Note: the PDK is modified. The flow below ran on IHP SG13G2 with a modified .lib file, in which the cells' delays, pin capacitances and power were randomly rescaled. The results are therefore not those of the original IHP SG13G2. The other PDK files (.lef, .gds, wire RC) are unchanged.

<file path="config.mk">
export PLATFORM = ihp-sg13g2
export DESIGN_NAME = rgb2ycbcr_pipe_flat
export DESIGN_NICKNAME = d
export VERILOG_FILES = /design/src/rtl/rgb2ycbcr_pipe_if.sv /design/src/rtl/rgb2ycbcr_pipe.sv /design/src/flat_wrapper.sv
export SDC_FILE = /design/constraint.sdc
export NUM_CORES = 2
export LEC_CHECK = 0
export ABC_CLOCK_PERIOD_IN_PS = 6900
export BUFFER_PORTS_ARGS = -buffer_cell sg13g2_buf_2
export CAP_MARGIN = 20
export CORE_MARGIN = 20
export CORE_UTILIZATION = 45
export CTS_CLUSTER_SIZE = 6
export DETAILED_ROUTE_END_ITERATION = 6
export LIB_FILES = /design/modified/sg13g2_stdcell_typ_1p20V_25C.lib
export PLACE_DENSITY_LB_ADDON = 0.2
export SYNTH_ARGS = -nofsm -noshare
export SYNTH_HDL_FRONTEND = slang
export SYNTH_SLANG_ARGS = --single-unit
</file>
<file path="constraint.sdc">
create_clock -name clk -period 6.9 [get_ports clk]
set_input_delay 0.345 -clock clk [delete_from_list [all_inputs] [get_ports clk]]
set_output_delay 0.345 -clock clk [all_outputs]
set_load 0.03 [all_outputs]
</file>
<file path="src/rtl/rgb2ycbcr_pipe_if.sv">
// Pixel-stream bundle for rgb2ycbcr_pipe: RGB input side and Y/Cb/Cr output side.
// The master is the video source/sink, and the slave is the converter.
interface rgb2ycbcr_pipe_if #(
  parameter int COLORDEPTH = 8
);
  logic                  mode_i;
  logic [COLORDEPTH-1:0] red_i;
  logic [COLORDEPTH-1:0] green_i;
  logic [COLORDEPTH-1:0] blue_i;
  logic                  dv_i;
  logic                  hs_i;
  logic                  vs_i;

  logic [COLORDEPTH-1:0] y_o;
  logic [COLORDEPTH-1:0] cb_o;
  logic [COLORDEPTH-1:0] cr_o;
  logic                  dv_o;
  logic                  hs_o;
  logic                  vs_o;
  logic                  line_end_o;
  logic                  mode_o;

  modport master (
    output mode_i, red_i, green_i, blue_i, dv_i, hs_i, vs_i,
    input  y_o, cb_o, cr_o, dv_o, hs_o, vs_o, line_end_o, mode_o
  );

  modport slave (
    input  mode_i, red_i, green_i, blue_i, dv_i, hs_i, vs_i,
    output y_o, cb_o, cr_o, dv_o, hs_o, vs_o, line_end_o, mode_o
  );
endinterface

</file>
<file path="src/rtl/rgb2ycbcr_pipe.sv">
// Five-stage RGB -> Y/Cb/Cr converter with a BT.601/BT.709 coefficient set chosen once per frame.
// The outputs are rounded and saturated, and the sync/valid flags are delayed to match the pixel data.
module rgb2ycbcr_pipe #(
  parameter int COLORDEPTH = 8,
  parameter int FRAC       = 17
) (
  input logic             clk,
  input logic             rst_n,
  rgb2ycbcr_pipe_if.slave bus
);
  localparam int CD = COLORDEPTH;
  localparam int PW = CD + 1 + 18;
  localparam int SW = CD + FRAC + 3;

  typedef logic signed [17:0]   coef_t;
  typedef logic signed [PW-1:0] prod_t;
  typedef logic signed [SW-1:0] sum_t;

  localparam sum_t RND  = sum_t'(1) <<< (FRAC - 1);
  localparam sum_t OFS  = sum_t'(1) <<< (CD - 1 + FRAC);
  localparam sum_t MAXV = sum_t'((1 << CD) - 1);

  // Order: {Y, Cb, Cr} x {R, G, B}, Q1.17 reference values.
  localparam int K601 [9] = '{39191, 76939, 14942, -22116, -43420, 65536, 65536, -54878, -10658};
  localparam int K709 [9] = '{27866, 93743,  9463, -15017, -50519, 65536, 65536, -59527,  -6009};

  // Rescale a Q1.17 coefficient to Q1.FRAC. FRAC values above 17 do not fit the 18-bit format.
  function automatic coef_t scale(input int c17);
    int sh;
    int v;
    sh = 17 - FRAC;
    if (sh <= 0) v = c17;
    else         v = (c17 + (1 <<< (sh - 1))) >>> sh;
    return coef_t'(v);
  endfunction

  logic vs_prev, armed, active_mode;
  logic vs_rise, mode_eff;

  // armed blocks the first post-reset cycle, so a vs already high at release is not taken as an edge.
  assign vs_rise  = armed & bus.vs_i & ~vs_prev;
  assign mode_eff = vs_rise ? bus.mode_i : active_mode;

  logic [CD-1:0] comp1 [3];
  logic [3:0]    dv_p, hs_p, vs_p, md_p;
  coef_t         k [9];
  prod_t         prod [9];
  sum_t          part_rg [3];
  sum_t          part_b [3];
  sum_t          sum4 [3];
  sum_t          shifted [3];
  logic [CD-1:0] sat [3];

  logic [CD-1:0] y_q, cb_q, cr_q;
  logic          dv_q, hs_q, vs_q, le_q, md_q;

  always_comb begin
    for (int i = 0; i < 9; i++) k[i] = md_p[0] ? scale(K709[i]) : scale(K601[i]);
  end

  // NOTE: each combinational output gets a default before the if-chain, so no latch is inferred.
  always_comb begin
    for (int c = 0; c < 3; c++) begin
      shifted[c] = sum4[c] >>> FRAC;
      sat[c]     = '0;
      if (shifted[c] > MAXV)     sat[c] = MAXV[CD-1:0];
      else if (shifted[c] >= 0)  sat[c] = shifted[c][CD-1:0];
    end
  end

  // NOTE: every pipeline register is a flop rather than RAM, so all of them clear on reset.
  // A mid-frame reset therefore flushes the whole pipe at once.
  always_ff @(posedge clk or negedge rst_n) begin
    if (!rst_n) begin
      vs_prev     <= 1'b0;
      armed       <= 1'b0;
      active_mode <= 1'b0;
      dv_p        <= '0;
      hs_p        <= '0;
      vs_p        <= '0;
      md_p        <= '0;
      for (int j = 0; j < 3; j++) comp1[j] <= '0;
      for (int i = 0; i < 9; i++) prod[i] <= '0;
      for (int c = 0; c < 3; c++) begin
        part_rg[c] <= '0;
        part_b[c]  <= '0;
        sum4[c]    <= '0;
      end
      y_q  <= '0;
      cb_q <= '0;
      cr_q <= '0;
      dv_q <= 1'b0;
      hs_q <= 1'b0;
      vs_q <= 1'b0;
      le_q <= 1'b0;
      md_q <= 1'b0;
    end else begin
      // NOTE: non-blocking assignments keep each stage reading the previous cycle's values.
      vs_prev <= bus.vs_i;
      armed   <= 1'b1;
      if (vs_rise) active_mode <= bus.mode_i;

      comp1[0] <= bus.red_i;
      comp1[1] <= bus.green_i;
      comp1[2] <= bus.blue_i;
      dv_p     <= {dv_p[2:0], bus.dv_i};
      hs_p     <= {hs_p[2:0], bus.hs_i};
      vs_p     <= {vs_p[2:0], bus.vs_i};
      md_p     <= {md_p[2:0], mode_eff};

      for (int i = 0; i < 9; i++)
        prod[i] <= prod_t'($signed({1'b0, comp1[i % 3]})) * prod_t'(k[i]);

      // The chroma offset is added together with the rounding constant, in the same adder.
      for (int c = 0; c < 3; c++) begin
        part_rg[c] <= sum_t'(prod[3*c]) + sum_t'(prod[3*c+1]);
        part_b[c]  <= sum_t'(prod[3*c+2]);
        sum4[c]    <= part_rg[c] + part_b[c] + ((c == 0) ? RND : RND + OFS);
      end

      y_q  <= sat[0];
      cb_q <= sat[1];
      cr_q <= sat[2];
      dv_q <= dv_p[3];
      hs_q <= hs_p[3];
      vs_q <= vs_p[3];
      md_q <= md_p[3];
      le_q <= dv_q & ~dv_p[3];
    end
  end

  assign bus.y_o        = y_q;
  assign bus.cb_o       = cb_q;
  assign bus.cr_o       = cr_q;
  assign bus.dv_o       = dv_q;
  assign bus.hs_o       = hs_q;
  assign bus.vs_o       = vs_q;
  assign bus.line_end_o = le_q;
  assign bus.mode_o     = md_q;
endmodule
</file>
<file path="src/flat_wrapper.sv">
// flat-port wrapper written by rule: the top's interface ports become plain ports
module rgb2ycbcr_pipe_flat 
#(
  parameter int COLORDEPTH = 8,
  parameter int FRAC       = 17
)
  (clk, rst_n, bus_mode_i, bus_red_i, bus_green_i, bus_blue_i, bus_dv_i, bus_hs_i, bus_vs_i, bus_y_o, bus_cb_o, bus_cr_o, bus_dv_o, bus_hs_o, bus_vs_o, bus_line_end_o, bus_mode_o);
  rgb2ycbcr_pipe_if #(.COLORDEPTH(COLORDEPTH)) bus_i ();
  input logic clk;
  input logic rst_n;
  input wire logic [$bits(bus_i.mode_i)-1:0] bus_mode_i;
  input wire logic [$bits(bus_i.red_i)-1:0] bus_red_i;
  input wire logic [$bits(bus_i.green_i)-1:0] bus_green_i;
  input wire logic [$bits(bus_i.blue_i)-1:0] bus_blue_i;
  input wire logic [$bits(bus_i.dv_i)-1:0] bus_dv_i;
  input wire logic [$bits(bus_i.hs_i)-1:0] bus_hs_i;
  input wire logic [$bits(bus_i.vs_i)-1:0] bus_vs_i;
  output wire logic [$bits(bus_i.y_o)-1:0] bus_y_o;
  output wire logic [$bits(bus_i.cb_o)-1:0] bus_cb_o;
  output wire logic [$bits(bus_i.cr_o)-1:0] bus_cr_o;
  output wire logic [$bits(bus_i.dv_o)-1:0] bus_dv_o;
  output wire logic [$bits(bus_i.hs_o)-1:0] bus_hs_o;
  output wire logic [$bits(bus_i.vs_o)-1:0] bus_vs_o;
  output wire logic [$bits(bus_i.line_end_o)-1:0] bus_line_end_o;
  output wire logic [$bits(bus_i.mode_o)-1:0] bus_mode_o;
  assign bus_i.mode_i = bus_mode_i;
  assign bus_i.red_i = bus_red_i;
  assign bus_i.green_i = bus_green_i;
  assign bus_i.blue_i = bus_blue_i;
  assign bus_i.dv_i = bus_dv_i;
  assign bus_i.hs_i = bus_hs_i;
  assign bus_i.vs_i = bus_vs_i;
  assign bus_y_o = bus_i.y_o;
  assign bus_cb_o = bus_i.cb_o;
  assign bus_cr_o = bus_i.cr_o;
  assign bus_dv_o = bus_i.dv_o;
  assign bus_hs_o = bus_i.hs_o;
  assign bus_vs_o = bus_i.vs_o;
  assign bus_line_end_o = bus_i.line_end_o;
  assign bus_mode_o = bus_i.mode_o;
  rgb2ycbcr_pipe #(.COLORDEPTH(COLORDEPTH), .FRAC(FRAC)) u_core (.clk(clk), .rst_n(rst_n), .bus(bus_i));
endmodule
</file>
<file path="ihp-sg13g2_excerpts/config.mk">
# From ihp-sg13g2/config.mk (excerpt)
# A value set with ?= is a default, which the design's own settings replace.
export DONT_USE_CELLS += \
sg13g2_lgcp_1 \
sg13g2_sighold \
sg13g2_slgcp_1 \
sg13g2_dfrbp_2
export CORE_MARGIN ?= 17.5
export PLACE_DENSITY ?= 0.65
export MIN_ROUTING_LAYER    ?= Metal2
export MAX_ROUTING_LAYER    ?= Metal5
</file>
<file path="ihp-sg13g2_excerpts/tech.lef">
# From ihp-sg13g2/lef/sg13g2_tech.lef (excerpt)
LAYER Metal1
  TYPE ROUTING ;
  DIRECTION HORIZONTAL ;
  PITCH 0.42 ;
  WIDTH 0.16 ;
END Metal1
LAYER Metal2
  TYPE ROUTING ;
  DIRECTION VERTICAL ;
  PITCH 0.48 ;
  WIDTH 0.20 ;
END Metal2
LAYER Metal3
  TYPE ROUTING ;
  DIRECTION HORIZONTAL ;
  PITCH 0.42 ;
  WIDTH 0.20 ;
END Metal3
LAYER Metal4
  TYPE ROUTING ;
  DIRECTION VERTICAL ;
  PITCH 0.48 ;
  WIDTH 0.20 ;
END Metal4
LAYER Metal5
  TYPE ROUTING ;
  DIRECTION HORIZONTAL ;
  PITCH 0.42 ;
  WIDTH 0.20 ;
END Metal5
# From ihp-sg13g2/lef/sg13g2_stdcell.lef (excerpt)
SITE CoreSite
  CLASS CORE ;
  SIZE 0.48 BY 3.78 ;
END CoreSite
</file>
<file path="ihp-sg13g2_excerpts/setRC.tcl">
# From ihp-sg13g2/setRC.tcl (excerpt)
# Resistance in kohm and capacitance in pF, per um of wire. Final timing uses extracted values instead.
set_layer_rc -layer Metal2 -resistance 2.53519E-03 -capacitance 1.69121E-04
set_layer_rc -layer Metal3 -resistance 1.54329E-03 -capacitance 1.82832E-04
set_layer_rc -layer Metal4 -resistance 6.31424E-04 -capacitance 1.66454E-04
set_layer_rc -layer Metal5 -resistance 6.84051E-04 -capacitance 8.57431E-05
set_wire_rc -signal -resistance 2.07259E-03 -capacitance 1.73072E-04
set_wire_rc -clock -resistance 2.48603E-03 -capacitance 1.44812E-04
</file>
<file path="ihp-sg13g2_excerpts/modified/cells.lib">
/* modified .lib: these are not the original PDK's values */
/* Excerpt of the modified library that the flow read. Cells: for some kinds of gate, the type with
   the most instances after synthesis. Some cells of the worst setup path after layout are included.
   Delay tables are given for some arcs of that path, cut to the rows and columns near its slews and
   loads. Where several tables fit an arc's edges, the slowest sets its delay; tables that set no
   delay on this path are left out. The other tables are samples, cut to their first index points.
   Everything else is left out. */
/* /design/modified/sg13g2_stdcell_typ_1p20V_25C.lib (modified) */
library (sg13g2_stdcell_typ_1p20V_25C) {
  delay_model : table_lookup;
  capacitive_load_unit (1,pf);
  leakage_power_unit : "1pW";
  time_unit : "1ns";
  voltage_unit : "1V";
  nom_voltage : 1.2;
  power_lut_template (POWER_7x7ds1) {
    variable_1 : input_transition_time;
    variable_2 : total_output_net_capacitance;
  }
  lu_table_template (TIMING_DELAY_7x7ds1) {
    variable_1 : input_net_transition;
    variable_2 : total_output_net_capacitance;
  }
  power_lut_template (passive_POWER_7x1ds1) {
    variable_1 : input_transition_time;
  }
  cell (sg13g2_a21oi_1) {
    area : 9.072;
    cell_leakage_power : 122.49;
    pin (Y) {
      direction : "output";
      function : "!((A1*A2)+B1)";
      max_capacitance : 0.3;
    }
    pin (A1) {
      direction : "input";
      capacitance : 0.00370712;
      rise_capacitance : 0.00367268;
      fall_capacitance : 0.00374156;
    }
    pin (A2) {
      direction : "input";
      capacitance : 0.00375087;
      rise_capacitance : 0.00380786;
      fall_capacitance : 0.00369389;
    }
    pin (B1) {
      direction : "input";
      capacitance : 0.0035403;
      rise_capacitance : 0.00362702;
      fall_capacitance : 0.00345358;
    }
  }
  cell (sg13g2_a22oi_1) {
    area : 10.8486;
    pin (Y) {
      direction : "output";
      function : "!((A1*A2)+(B1*B2))";
      max_capacitance : 0.3;
      timing () {
        related_pin : "A2";
        timing_sense : negative_unate;
        timing_type : combinational;
        when : "(A1 * B1)";
        cell_fall (TIMING_DELAY_7x7ds1) {
          index_1 ("0.0186, 0.0966");
          index_2 ("0.0234, 0.039");
          values ( \
            "0.151953, 0.220009", \
            "0.191525, 0.260007" \
          );
        }
      }
    }
    pin (A1) {
      direction : "input";
      capacitance : 0.00381744;
      rise_capacitance : 0.0037891;
      fall_capacitance : 0.00384578;
    }
    pin (A2) {
      direction : "input";
      capacitance : 0.0038077;
      rise_capacitance : 0.00387088;
      fall_capacitance : 0.00374453;
    }
    pin (B1) {
      direction : "input";
      capacitance : 0.00373658;
      rise_capacitance : 0.00390531;
      fall_capacitance : 0.00356786;
    }
    pin (B2) {
      direction : "input";
      capacitance : 0.00370893;
      rise_capacitance : 0.00378691;
      fall_capacitance : 0.00363096;
    }
  }
  cell (sg13g2_and2_1) {
    area : 9.072;
    cell_leakage_power : 149.995;
    pin (X) {
      direction : "output";
      function : "(A*B)";
      max_capacitance : 0.3;
    }
    pin (A) {
      direction : "input";
      capacitance : 0.00264426;
      rise_capacitance : 0.00264614;
      fall_capacitance : 0.00264237;
    }
    pin (B) {
      direction : "input";
      capacitance : 0.00263756;
      rise_capacitance : 0.00269308;
      fall_capacitance : 0.00258205;
    }
  }
  cell (sg13g2_and4_1) {
    area : 14.5152;
    pin (X) {
      direction : "output";
      function : "(A*B*C*D)";
      max_capacitance : 0.3;
      timing () {
        related_pin : "B";
        timing_sense : positive_unate;
        timing_type : combinational;
        cell_rise (TIMING_DELAY_7x7ds1) {
          index_1 ("0.174, 0.3294, 0.6408");
          index_2 ("0.001, 0.0234, 0.039");
          values ( \
            "0.240145, 0.353142, 0.41382", \
            "0.288726, 0.405647, 0.466793", \
            "0.360205, 0.485051, 0.546779" \
          );
        }
      }
    }
    pin (A) {
      direction : "input";
      capacitance : 0.00246456;
      rise_capacitance : 0.00245066;
      fall_capacitance : 0.00247847;
    }
    pin (B) {
      direction : "input";
      capacitance : 0.00259562;
      rise_capacitance : 0.00263147;
      fall_capacitance : 0.00255976;
    }
    pin (C) {
      direction : "input";
      capacitance : 0.00259084;
      rise_capacitance : 0.00263637;
      fall_capacitance : 0.00254531;
    }
    pin (D) {
      direction : "input";
      capacitance : 0.00259912;
      rise_capacitance : 0.00265446;
      fall_capacitance : 0.00254376;
    }
  }
  cell (sg13g2_buf_1) {
    area : 7.2576;
    cell_leakage_power : 79.4282;
    pin (X) {
      direction : "output";
      function : "A";
      max_capacitance : 0.3;
      timing () {
        related_pin : "A";
        timing_sense : positive_unate;
        timing_type : combinational;
        cell_rise (TIMING_DELAY_7x7ds1) {
          index_1 ("0.0186, 0.0966, 0.174, 0.3294, 0.6408");
          index_2 ("0.0234, 0.039, 0.0648, 0.108");
          values ( \
            "0.129153, 0.177958, 0.258517, 0.393085", \
            "0.167135, 0.21602, 0.296453, 0.431227", \
            "0.191272, 0.240064, 0.320632, 0.455226", \
            "0.227028, 0.275728, 0.355933, 0.490368", \
            "0.278889, 0.327171, 0.407273, 0.54121" \
          );
        }
      }
    }
    pin (A) {
      direction : "input";
      capacitance : 0.00233129;
      rise_capacitance : 0.00236151;
      fall_capacitance : 0.00230107;
    }
  }
  cell (sg13g2_dfrbpq_1) {
    area : 48.9888;
    cell_leakage_power : 408.413;
    pin (Q) {
      direction : "output";
      function : "IQ";
      max_capacitance : 0.3;
      timing () {
        related_pin : "CLK";
        timing_sense : non_unate;
        timing_type : rising_edge;
        cell_rise (TIMING_DELAY_7x7ds1) {
          index_1 ("0.0186, 0.0966, 0.174");
          index_2 ("0.0234, 0.039");
          values ( \
            "0.223772, 0.267521", \
            "0.262299, 0.306165", \
            "0.288102, 0.331958" \
          );
        }
      }
    }
    pin (CLK) {
      direction : "input";
      capacitance : 0.00365598;
      rise_capacitance : 0.00391954;
      fall_capacitance : 0.00334848;
      internal_power () {
        rise_power (passive_POWER_7x1ds1) {
          index_1 ("0.0186, 0.0966");
          values ( \
            "0.0112677, 0.0108737" \
          );
        }
      }
    }
    pin (D) {
      direction : "input";
      capacitance : 0.0018739;
      rise_capacitance : 0.00186058;
      fall_capacitance : 0.00188723;
    }
    pin (RESET_B) {
      direction : "input";
      capacitance : 0.00671439;
      rise_capacitance : 0.0067275;
      fall_capacitance : 0.00670346;
    }
    ff (IQ,IQN) {
      clear : "RESET_B'";
      clocked_on : "CLK";
      next_state : "D";
    }
  }
  cell (sg13g2_inv_1) {
    area : 5.4432;
    cell_leakage_power : 86.3144;
    pin (Y) {
      direction : "output";
      function : "!(A)";
      max_capacitance : 0.3;
      timing () {
        related_pin : "A";
        timing_sense : negative_unate;
        timing_type : combinational;
        cell_rise (TIMING_DELAY_7x7ds1) {
          index_1 ("0.0186, 0.0966");
          index_2 ("0.001, 0.0234");
          values ( \
            "0.0252946, 0.104423", \
            "0.0489951, 0.156676" \
          );
        }
      }
    }
    pin (A) {
      direction : "input";
      capacitance : 0.00364166;
      rise_capacitance : 0.00370738;
      fall_capacitance : 0.00357595;
    }
  }
  cell (sg13g2_mux2_1) {
    area : 18.144;
    cell_leakage_power : 197.071;
    pin (X) {
      direction : "output";
      function : "(!S*A0)+(S*A1)";
      max_capacitance : 0.3;
      timing () {
        related_pin : "A1";
        timing_sense : positive_unate;
        timing_type : combinational;
        cell_fall (TIMING_DELAY_7x7ds1) {
          index_1 ("0.0186, 0.0966");
          index_2 ("0.001, 0.0234, 0.039");
          values ( \
            "0.141611, 0.250781, 0.305556", \
            "0.187866, 0.298478, 0.353538" \
          );
        }
      }
    }
    pin (A0) {
      direction : "input";
      capacitance : 0.0035591;
      rise_capacitance : 0.00361345;
      fall_capacitance : 0.00350474;
    }
    pin (A1) {
      direction : "input";
      capacitance : 0.0036923;
      rise_capacitance : 0.00374643;
      fall_capacitance : 0.00363817;
    }
    pin (S) {
      direction : "input";
      capacitance : 0.0064644;
      rise_capacitance : 0.00652364;
      fall_capacitance : 0.00640516;
    }
  }
  cell (sg13g2_nand2_1) {
    area : 7.2576;
    cell_leakage_power : 72.3086;
    pin (Y) {
      direction : "output";
      function : "!(A*B)";
      max_capacitance : 0.3;
    }
    pin (A) {
      direction : "input";
      capacitance : 0.00334768;
      rise_capacitance : 0.00339606;
      fall_capacitance : 0.0032993;
    }
    pin (B) {
      direction : "input";
      capacitance : 0.00345462;
      rise_capacitance : 0.00359139;
      fall_capacitance : 0.00331783;
    }
  }
  cell (sg13g2_nand4_1) {
    area : 10.8864;
    pin (Y) {
      direction : "output";
      function : "!(A*B*C*D)";
      max_capacitance : 0.3;
      timing () {
        related_pin : "C";
        timing_sense : negative_unate;
        timing_type : combinational;
        cell_rise (TIMING_DELAY_7x7ds1) {
          index_1 ("0.0966, 0.174");
          index_2 ("0.001, 0.0234, 0.039");
          values ( \
            "0.071159, 0.155751, 0.204658", \
            "0.0910912, 0.195106, 0.24864" \
          );
        }
      }
    }
    pin (A) {
      direction : "input";
      capacitance : 0.00333039;
      rise_capacitance : 0.00336687;
      fall_capacitance : 0.00329391;
    }
    pin (B) {
      direction : "input";
      capacitance : 0.00349199;
      rise_capacitance : 0.0036041;
      fall_capacitance : 0.00337988;
    }
    pin (C) {
      direction : "input";
      capacitance : 0.00351372;
      rise_capacitance : 0.00364057;
      fall_capacitance : 0.00338688;
    }
    pin (D) {
      direction : "input";
      capacitance : 0.00347923;
      rise_capacitance : 0.00362067;
      fall_capacitance : 0.00333781;
    }
  }
  cell (sg13g2_nor2_1) {
    area : 7.2576;
    cell_leakage_power : 98.679;
    pin (Y) {
      direction : "output";
      function : "!(A+B)";
      max_capacitance : 0.3;
    }
    pin (A) {
      direction : "input";
      capacitance : 0.00346638;
      rise_capacitance : 0.00343389;
      fall_capacitance : 0.00349887;
    }
    pin (B) {
      direction : "input";
      capacitance : 0.00332773;
      rise_capacitance : 0.00341176;
      fall_capacitance : 0.00324369;
    }
  }
  cell (sg13g2_nor4_2) {
    area : 21.7728;
    pin (Y) {
      direction : "output";
      function : "!(A+B+C+D)";
      max_capacitance : 0.6;
      timing () {
        related_pin : "A";
        timing_sense : negative_unate;
        timing_type : combinational;
        cell_fall (TIMING_DELAY_7x7ds1) {
          index_1 ("0.0966, 0.174");
          index_2 ("0.001, 0.0468");
          values ( \
            "0.0650728, 0.139895", \
            "0.0869978, 0.179941" \
          );
        }
      }
    }
    pin (A) {
      direction : "input";
      capacitance : 0.00656512;
      rise_capacitance : 0.00648928;
      fall_capacitance : 0.00664096;
    }
    pin (B) {
      direction : "input";
      capacitance : 0.00651756;
      rise_capacitance : 0.00649778;
      fall_capacitance : 0.00653733;
    }
    pin (C) {
      direction : "input";
      capacitance : 0.00646615;
      rise_capacitance : 0.00649817;
      fall_capacitance : 0.00643413;
    }
    pin (D) {
      direction : "input";
      capacitance : 0.00630873;
      rise_capacitance : 0.0065193;
      fall_capacitance : 0.00609816;
    }
  }
  cell (sg13g2_o21ai_1) {
    area : 9.072;
    cell_leakage_power : 84.8488;
    pin (Y) {
      direction : "output";
      function : "!((A1+A2)*B1)";
      max_capacitance : 0.3;
      timing () {
        related_pin : "A1";
        timing_sense : negative_unate;
        timing_type : combinational;
        cell_rise (TIMING_DELAY_7x7ds1) {
          index_1 ("0.0186, 0.0966");
          index_2 ("0.001, 0.0234, 0.039, 0.0648");
          values ( \
            "0.0848887, 0.284006, 0.42035, 0.645183", \
            "0.121092, 0.325161, 0.461863, 0.687014" \
          );
        }
      }
      internal_power () {
        related_pin : "B1";
        rise_power (POWER_7x7ds1) {
          index_1 ("0.0186, 0.0966, 0.174");
          index_2 ("0.001, 0.0234");
          values ( \
            "0.00100116, 0.00130476", \
            "0.000910496, 0.00116523", \
            "0.000998151, 0.00107972" \
          );
        }
      }
    }
    pin (A1) {
      direction : "input";
      capacitance : 0.00340527;
      rise_capacitance : 0.00349882;
      fall_capacitance : 0.00331171;
    }
    pin (A2) {
      direction : "input";
      capacitance : 0.00337401;
      rise_capacitance : 0.00356282;
      fall_capacitance : 0.0031852;
    }
    pin (B1) {
      direction : "input";
      capacitance : 0.00324173;
      rise_capacitance : 0.00333262;
      fall_capacitance : 0.00315084;
    }
  }
  cell (sg13g2_or2_1) {
    area : 9.072;
    cell_leakage_power : 124.087;
    pin (X) {
      direction : "output";
      function : "(A+B)";
      max_capacitance : 0.3;
      timing () {
        related_pin : "A";
        timing_sense : positive_unate;
        timing_type : combinational;
        cell_rise (TIMING_DELAY_7x7ds1) {
          index_1 ("0.0186, 0.0966");
          index_2 ("0.001, 0.0234, 0.039");
          values ( \
            "0.0800407, 0.173724, 0.235399", \
            "0.132813, 0.22724, 0.28899" \
          );
        }
      }
    }
    pin (A) {
      direction : "input";
      capacitance : 0.00288844;
      rise_capacitance : 0.00287738;
      fall_capacitance : 0.00289948;
    }
    pin (B) {
      direction : "input";
      capacitance : 0.00268763;
      rise_capacitance : 0.00274828;
      fall_capacitance : 0.00262697;
    }
  }
  cell (sg13g2_tiehi) {
    area : 7.2576;
    cell_leakage_power : 45.8722;
    pin (L_HI) {
      direction : "output";
      function : "1";
    }
  }
  cell (sg13g2_xnor2_1) {
    area : 14.5152;
    cell_leakage_power : 142.18;
    pin (Y) {
      direction : "output";
      function : "!(A^B)";
      max_capacitance : 0.3;
      timing () {
        related_pin : "A";
        timing_sense : non_unate;
        timing_type : combinational;
        cell_rise (TIMING_DELAY_7x7ds1) {
          index_1 ("0.174, 0.3294");
          index_2 ("0.001, 0.0234");
          values ( \
            "0.117866, 0.293177", \
            "0.145037, 0.351659" \
          );
        }
      }
      internal_power () {
        related_pin : "B";
        rise_power (POWER_7x7ds1) {
          index_1 ("0.0186, 0.0966, 0.174");
          index_2 ("0.001, 0.0234");
          values ( \
            "0.00501144, 0.00499061", \
            "0.00479901, 0.00489833", \
            "0.00480252, 0.00490711" \
          );
        }
      }
    }
    pin (A) {
      direction : "input";
      capacitance : 0.00528448;
      rise_capacitance : 0.00531568;
      fall_capacitance : 0.00525328;
    }
    pin (B) {
      direction : "input";
      capacitance : 0.00478301;
      rise_capacitance : 0.00480303;
      fall_capacitance : 0.00476299;
    }
  }
}
</file>
Results with the modified .lib:
# --- Yosys cells after proc, flatten, opt, wreduce, memory -nomap -nowiden ---
# Index checks and enable logic that the tools add are counted.
totals:
  regBits: 507
  output_inout_bits: 29
  inputBits: 30
  wordCells: 77
op_classes:
  n_bitwise: 5
  n_mux: 14
  mul: 7
  add_sub_neg: 9
  magnitude_cmp: 6
op_table:
  columns: ["operator", "n"]
  rows:
  - ["multiplier 9 x 18 -> 27 bit", 7]
  - ["adder 27 x 27 -> 28 bit", 2]
  - ["adder 28 x 26 -> 28 bit, second input constant", 2]
  - ["adder 28 x 27 -> 28 bit", 2]
  - ["2-to-1 mux 8 bit", 6]
  - ["2-to-1 mux 15 bit", 3]
  - [">= comparator 11 x 1 -> 1 bit, second input constant", 3]
  - ["> comparator 11 x 9 -> 1 bit, second input constant", 3]
  - ["adder 25 x 27 -> 28 bit", 1]
  - ["adder 28 x 18 -> 28 bit, second input constant", 1]
  - ["adder 28 x 25 -> 28 bit", 1]
  - ["2-to-1 mux 14 bit", 2]
  - ["2-to-1 mux 16 bit", 1]
  - ["2-to-1 mux 13 bit", 1]
  - ["bitwise AND 1 bit", 3]
  - ["NOT 1 bit", 2]
  - ["2-to-1 mux 1 bit", 1]

# --- Depth between registers and ports, before layout ---
logic_depth:
  ltp_word: 3
  ltp_mapped: 25
  depth_no_buf: 17

# --- Worst setup path before layout ---
# No wires, ideal clock.
synth_timing:
  path_kind: "reg-to-reg"
  start: "register u_core.comp1[13] in the netlist's numbering"
  end: "register u_core.prod[131] in the netlist's numbering"
  path_slack_ps: 3724
  path_buffers: 3
  setup_time_ps: 125
  t_arrival_ps: 3052
  path_stages_with_launch: 19
  synth_period_minus_slack_ps: 3176
  required_ps: 6775
  path_cell_list: "dfrbpq_1 buf_8 and2_1 buf_4 xnor2_1 mux2_1 and2_1 a221oi_1 xnor2_1 xor2_1 xor2_1 nor4_2 o21ai_1 and4_1 buf_2 o21ai_1 nand4_1 a21oi_1 mux2_1"
synth_via:
  elab_chain_len: 1
synth_rtl:
  columns: ["item", "line", "text"]
  rows:
  - ["start, declared", "rgb2ycbcr_pipe.sv:44", "logic [CD-1:0] comp1 [3];"]
  - ["multiplier 9 x 18 -> 27 bit", "rgb2ycbcr_pipe.sv:112", "prod[i] <= prod_t'($signed({1'b0, comp1[i % 3]})) * prod_t'(k[i]);"]
  - ["end signal, assigned by index", "rgb2ycbcr_pipe.sv:112", null]
  - ["end, declared", "rgb2ycbcr_pipe.sv:47", "prod_t prod [9];"]
# Every way passes these cells.

# --- Worst setup path in the final report ---
layout_timing:
  start: "register u_core.md_p[0]"
  end: "register u_core.prod[131] in the netlist's numbering"
layout_via:
  elab_chain_len: 2
layout_rtl:
  columns: ["item", "line", "text"]
  rows:
  - ["start, declared", "rgb2ycbcr_pipe.sv:45", "logic [3:0] dv_p, hs_p, vs_p, md_p;"]
  - ["start signal, assigned", "rgb2ycbcr_pipe.sv:109", "md_p <= {md_p[2:0], mode_eff};"]
  - ["2-to-1 mux 15 bit", "rgb2ycbcr_pipe.sv:58", "for (int i = 0; i < 9; i++) k[i] = md_p[0] ? scale(K709[i]) : scale(K601[i]);"]
  - ["multiplier 9 x 18 -> 27 bit", "rgb2ycbcr_pipe.sv:112", null]
# Every way passes these cells.

# --- Cells and area after synthesis, for the excerpt's cell types ---
synth_cell_usage:
  columns: ["cell_type", "n", "total_area_um2"]
  rows:
  - ["o21ai_1", 672, 6096.4]
  - ["xnor2_1", 596, 8651.1]
  - ["nor2_1", 568, 4122.3]
  - ["nand2_1", 536, 3890.1]
  - ["a21oi_1", 508, 4608.6]
  - ["dfrbpq_1", 395, 19350.6]
  - ["buf_1", 393, 2852.2]
  - ["a22oi_1", 211, 2289.1]
  - ["inv_1", 161, 876.4]
  - ["and2_1", 136, 1233.8]
  - ["or2_1", 92, 834.6]
  - ["mux2_1", 76, 1378.9]
  - ["nand4_1", 35, 381.0]
  - ["and4_1", 5, 72.6]
  - ["nor4_2", 2, 43.5]
  - ["tiehi", 1, 7.3]
  - ["types not in the excerpt (27)", 1598, 19444.9]
  - ["all cells", 5985, 76133.3]

# --- Worst setup path after layout, arc by arc ---
# Extracted parasitics: loads include the wires, and delays are computed at the effective capacitance, not at the whole load.
layout_launch:
  path_kind: "reg-to-reg"
  launch_clk_at_ns: 0.3932
layout_arcs:
  columns: ["cell_type", "arc", "edges", "wire_delay_in_ns", "in_slew_ns", "fanout", "output_load_pF", "arc_delay_ns", "t_out_ns"]
  rows:
  - ["dfrbpq_1", "CLK->Q", "rise->rise", 0.0000, 0.0274, 7, 0.0317, 0.2510, 0.6442]
  - ["buf_2", "A->X", "rise->rise", 0.0000, 0.1355, 8, 0.0969, 0.2766, 0.9208]
  - ["buf_1", "A->X", "rise->rise", 0.0014, 0.2271, 8, 0.0382, 0.2494, 1.1716]
  - ["buf_1", "A->X", "rise->rise", 0.0001, 0.1811, 7, 0.0402, 0.2448, 1.4165]
  - ["buf_1", "A->X", "rise->rise", 0.0011, 0.1895, 8, 0.0344, 0.2291, 1.6467]
  - ["buf_1", "A->X", "rise->rise", 0.0003, 0.1638, 7, 0.0331, 0.2182, 1.8651]
  - ["buf_1", "A->X", "rise->rise", 0.0005, 0.1580, 6, 0.0247, 0.1902, 2.0559]
  - ["buf_1", "A->X", "rise->rise", 0.0001, 0.1202, 5, 0.0243, 0.1772, 2.2332]
  - ["a21o_1", "B1->X", "rise->rise", 0.0001, 0.1183, 2, 0.0108, 0.1302, 2.3635]
  - ["a22oi_1", "A2->Y", "rise->fall", 0.0001, 0.0640, 2, 0.0271, 0.1908, 2.5544]
  - ["xnor2_1", "B->Y", "fall->rise", 0.0011, 0.2236, 2, 0.0108, 0.2075, 2.7630]
  - ["xnor2_1", "A->Y", "rise->rise", 0.0001, 0.1804, 3, 0.0146, 0.2266, 2.9898]
  - ["xnor2_1", "A->Y", "rise->rise", 0.0001, 0.1942, 5, 0.0222, 0.2906, 3.2805]
  - ["nand3b_1", "A_N->Y", "rise->rise", 0.0002, 0.2603, 1, 0.0049, 0.1518, 3.4324]
  - ["nand3_1", "A->Y", "rise->fall", 0.0000, 0.0803, 3, 0.0165, 0.1812, 3.6137]
  - ["a21oi_1", "A1->Y", "fall->rise", 0.0002, 0.1754, 2, 0.0126, 0.1753, 3.7891]
  - ["nor4_2", "A->Y", "rise->fall", 0.0002, 0.1439, 3, 0.0203, 0.1146, 3.9038]
  - ["o21ai_1", "A1->Y", "fall->rise", 0.0005, 0.0958, 2, 0.0375, 0.4476, 4.3519]
  - ["and4_1", "B->X", "rise->rise", 0.0021, 0.4958, 4, 0.0181, 0.4194, 4.7734]
  - ["o21ai_1", "B1->Y", "rise->fall", 0.0002, 0.1387, 2, 0.0087, 0.1275, 4.9011]
  - ["nand4_1", "C->Y", "fall->rise", 0.0001, 0.0999, 2, 0.0124, 0.1155, 5.0166]
  - ["a21oi_1", "A1->Y", "rise->fall", 0.0002, 0.0892, 1, 0.0058, 0.0937, 5.1105]
  - ["mux2_1", "A1->X", "fall->fall", 0.0001, 0.0664, 1, 0.0027, 0.1781, 5.2887]
layout_capture:
  t_arrival_ns: 5.2888
  required_ns: 7.1624
  path_slack_ns: 1.8736

Results with the modified .lib:
==> impl_results.md <==
* Outcome: finished, violations left
* Failing checks: max-fanout violations
* Htree depth at 4
* Worst flop-to-flop path endpoint: u_core.prod[131]
* Peak Freq at 199 MHz
* CTS Buf Count at 83
* Setup_tns at 0 ps
* Tap cells at 0
* Largest family of logic cells by synthesized area: simple AND/OR/NAND/NOR gates
* Largest net degree at the start of global routing at 17
* Total grt overflow at 0
* Drt drc at 0
* Antenna-violating nets left at 0
* Die height at 451 um
* Layout cell share with drive strength beyond 1 at 0.0348
* CTS Sinks at 395
* Initial DRC count at 3732
* Syn Inst Count at 5985
* Startpoint types: flip-flop
* Post-synthesis compound-gate area fraction at 0.230
* Crit Path Class: reg2reg
* Total of fill cells in the finished design at 10.3k
* Max IR drop VDD at 0.00754 V
* Max-cap violation count at 0
* First-pass GRT wire length at 301 mm
* CTS tree: done
* Std-Cell Rows at 108
* #FFs+latches synth at 395
* Cts repair resizes at 0
* Antenna violations before repair at 1
* I/O Pins at 59
* Detailed Route WL at 206 mm
* Syn nets at 6015
* Drt first pass iters at 5
* Metal3 routed WL at 94.9 mm
* Global Route Usage Sum at 0.127
* Die area at 204000 um^2
* Layout area overhead at 2.18%
* I/O Buffers at 58
* RSZ-0062 raised after global routing: false
* Most frequent cells in the layout: 672 x o21ai_1, 596 x xnor2_1, 568 x nor2_1, 536 x nand2_1, 510 x buf_1
* # nets final at 5997
* Hold Path End: u_core.part_rg[4]
* Worst EP arrival at 5290 ps
* Max FO, Critical Path at 8
* Crit Reg-Reg Startpoint: u_core.md_p[0]
* Initial core utilization at 0.454
* Root buffer cell: buf_16
* Mux share of post-synthesis cell area at 0.0186
* Avg Inst Size Synth at 12.7 um^2
* Vias in the first global route at 40.9k
* DP HPWL at 168 mm
* Yosys Warn Count at 1
* Die Width at 451 um
* Most common cell after layout, fill and taps aside: o21ai_1
* Metal2 WL at 90.5 mm
* Yosys cell types at 43
* Synth Cell Area at 76100 um^2
* Worst Hold Depth at 0
* HP Start: u_core.prod[31]
* Relative slew slack at 0.660
* Crit path capture type: flip-flop
* DR vias/cell at 7.18
* Final Hold Viols at 0
* Simple-gate share of the synthesized area at 0.235
* Gp weighted congestion at 0.617
* WHS at 187 ps
* Via count at 43.0k
* P_leak at 4.81 uW
* Ys flop type: dfrbpq_1
* Worst-margin pin slew at 851 ps
* Max-slew violations at 0
* Final setup vio count at 0
* Max-fanout violation count at 2
* CP required at 7160 ps
* Routed wire per std cell at 34.5 um
* Final Skew at 25.0 ps
* Core area at 168000 um^2
* R2r worst-path depth at 22
* Sequential share of the synthesized area at 0.254
* Pwr Density at 176 nW/um^2
* Clock-pin slew on the worst setup and hold paths at 30 ps
* Min-delay worst type: reg2reg
* Final period util at 0.728
* Metal4 wire len at 19.0 mm
* Final min period at 5030 ps
* FF-to-FF setup slack at 1870 ps
* Skew-Pair Late Insertion Delay at 400 ps
* Xor and xnor fraction of the mapped netlist area at 0.152
* CTS max path bufs at 3
metrics by stage:
| stage | setup slack (ps) | instances | total power [uW] | util | cell area [um^2] |
|---|---|---|---|---|---|
| 2_1_floorplan | 3720 | 5985 | 9140 | - | 76100 |
| 3_3_place_gp | 2110 | 5855 | 10500 | 0.435 | 72900 |
| 3_5_place_dp | 2030 | 5855 | 10500 | 0.435 | 72900 |
| 4_1_cts | 1960 | 5978 | 13700 | 0.464 | 77800 |
| 5_1_grt | 1460 | 5980 | 14500 | 0.464 | 77800 |
| 6_report | 1870 | 5981 | 13700 | 0.464 | 77800 |
what timing repair did:
action | CTS | global route
setup buffers | 0 | 0
hold buffers | 25 | 2
setup endpoints to repair | 0 | 0
endpoints found under the hold margin | 25 | 2
cells in the mapped netlist (2+ instances only):
library cell,count,area (um^2)
a22oi_1,211,2290
nor3_2,3,49.0
nand4_1,35,381
nand2b_1,169,1530
and4_1,5,72.6
nand2_1,536,3890
xor2_1,199,2890
and3_2,4,50.8
xnor2_1,596,8650
buf_1,393,2850
nor2b_2,5,63.5
buf_2,146,1320
nor2_2,8,87.1
nor3_1,133,1210
buf_16,8,363
inv_2,11,79.8
o21ai_1,672,6100
buf_8,75,1770
nor2_1,568,4120
nor2b_1,122,1110
nor4_2,2,43.5
buf_4,79,1150
a21o_1,183,2320
or3_1,27,343
nor4_1,22,240
nand3_1,158,1430
dfrbpq_1,395,19400
or4_1,8,116
and3_1,33,419
nand3b_1,39,495
a21oi_1,508,4610
mux2_1,76,1380
or2_1,92,835
and2_1,136,1230
inv_1,161,876
nand2_2,8,87.1
and2_2,5,54.4
a221oi_1,149,2160
worst max-delay path by stage:
| stage | startpoint | end | slack (ps) |
|---|---|---|---|
| after global placement | u_core.md_p[0] | u_core.prod[181] | 2110 |
| after global routing | u_core.md_p[0] | u_core.prod[131] | 1460 |
| after CTS | u_core.md_p[0] | u_core.prod[131] | 1960 |
| after detailed placement | u_core.md_p[0] | u_core.prod[20] | 2030 |
| final | u_core.md_p[0] | u_core.prod[131] | 1870 |
| after floorplan | u_core.comp1[13] | u_core.prod[131] | 3720 |
layout make-up:
cell class	count	area, um^2	share of cell area
Clock buffer	98	4410	0.0567
Tie cell	1	7.26	0.0000933
Sequential cell	395	19400	0.249
Multi-Input combinational cell	4715	48300	0.621
Inverter	173	991	0.0127
Timing Repair Buffer	598	4700	0.0604
Antenna cell	1	5.44	0.0000700
metal layers:
layer	up-vias	GRT usage	part of all wire
Metal2	19957	0.288	0.44
Metal3	2420	0.213	0.46
Metal4	141	0.0126	0.092
Metal5	-	0.00226	0.0091
Metal1	20450	-	-
report_power, final:
part,internal [uW],total [uW],switching [uW]
Sequential,4500,4960,464
Combinational,1670,5610,3930
Clock,2160,3110,941
Total,8340,13700,5340
cell families (layout without fill, tap and decap cells):
logic type,after synthesis,count (layout)
compound gates,1725,1725
xor+xnor,795,795
mux,77,77
other cells,1,2
simple gates,2118,2118
buf+inv,874,869
flops,395,395
state kept, by name, summed over array words and instances, names as in the netlist, 4 cells and up:
| signal | cells |
|---|---|
| u_core.comp1 | 24 |
| u_core.bus.y_o | 8 |
| u_core.part_rg | 66 |
| u_core.bus.cr_o | 8 |
| u_core.hs_p | 4 |
| u_core.bus.cb_o | 8 |
| u_core.dv_p | 4 |
| u_core.md_p | 4 |
| u_core.vs_p | 4 |
| u_core.prod | 178 |
| u_core.part_b | 49 |
| u_core.shifted | 32 |
worst max-delay path: stages, from the launching register on:
cell and delay (ps):
dfrbpq_1 250, buf_2 280, buf_1 250, buf_1 240, buf_1 230, buf_1 220
buf_1 190, buf_1 180, a21o_1 130, a22oi_1 190, xnor2_1 210, xnor2_1 230
xnor2_1 290, nand3b_1 150, nand3_1 180, a21oi_1 180, nor4_2 110, o21ai_1 450
and4_1 420, o21ai_1 130, nand4_1 120, a21oi_1 90, mux2_1 180
No activity file was read; power rests on OpenSTA's default activity.
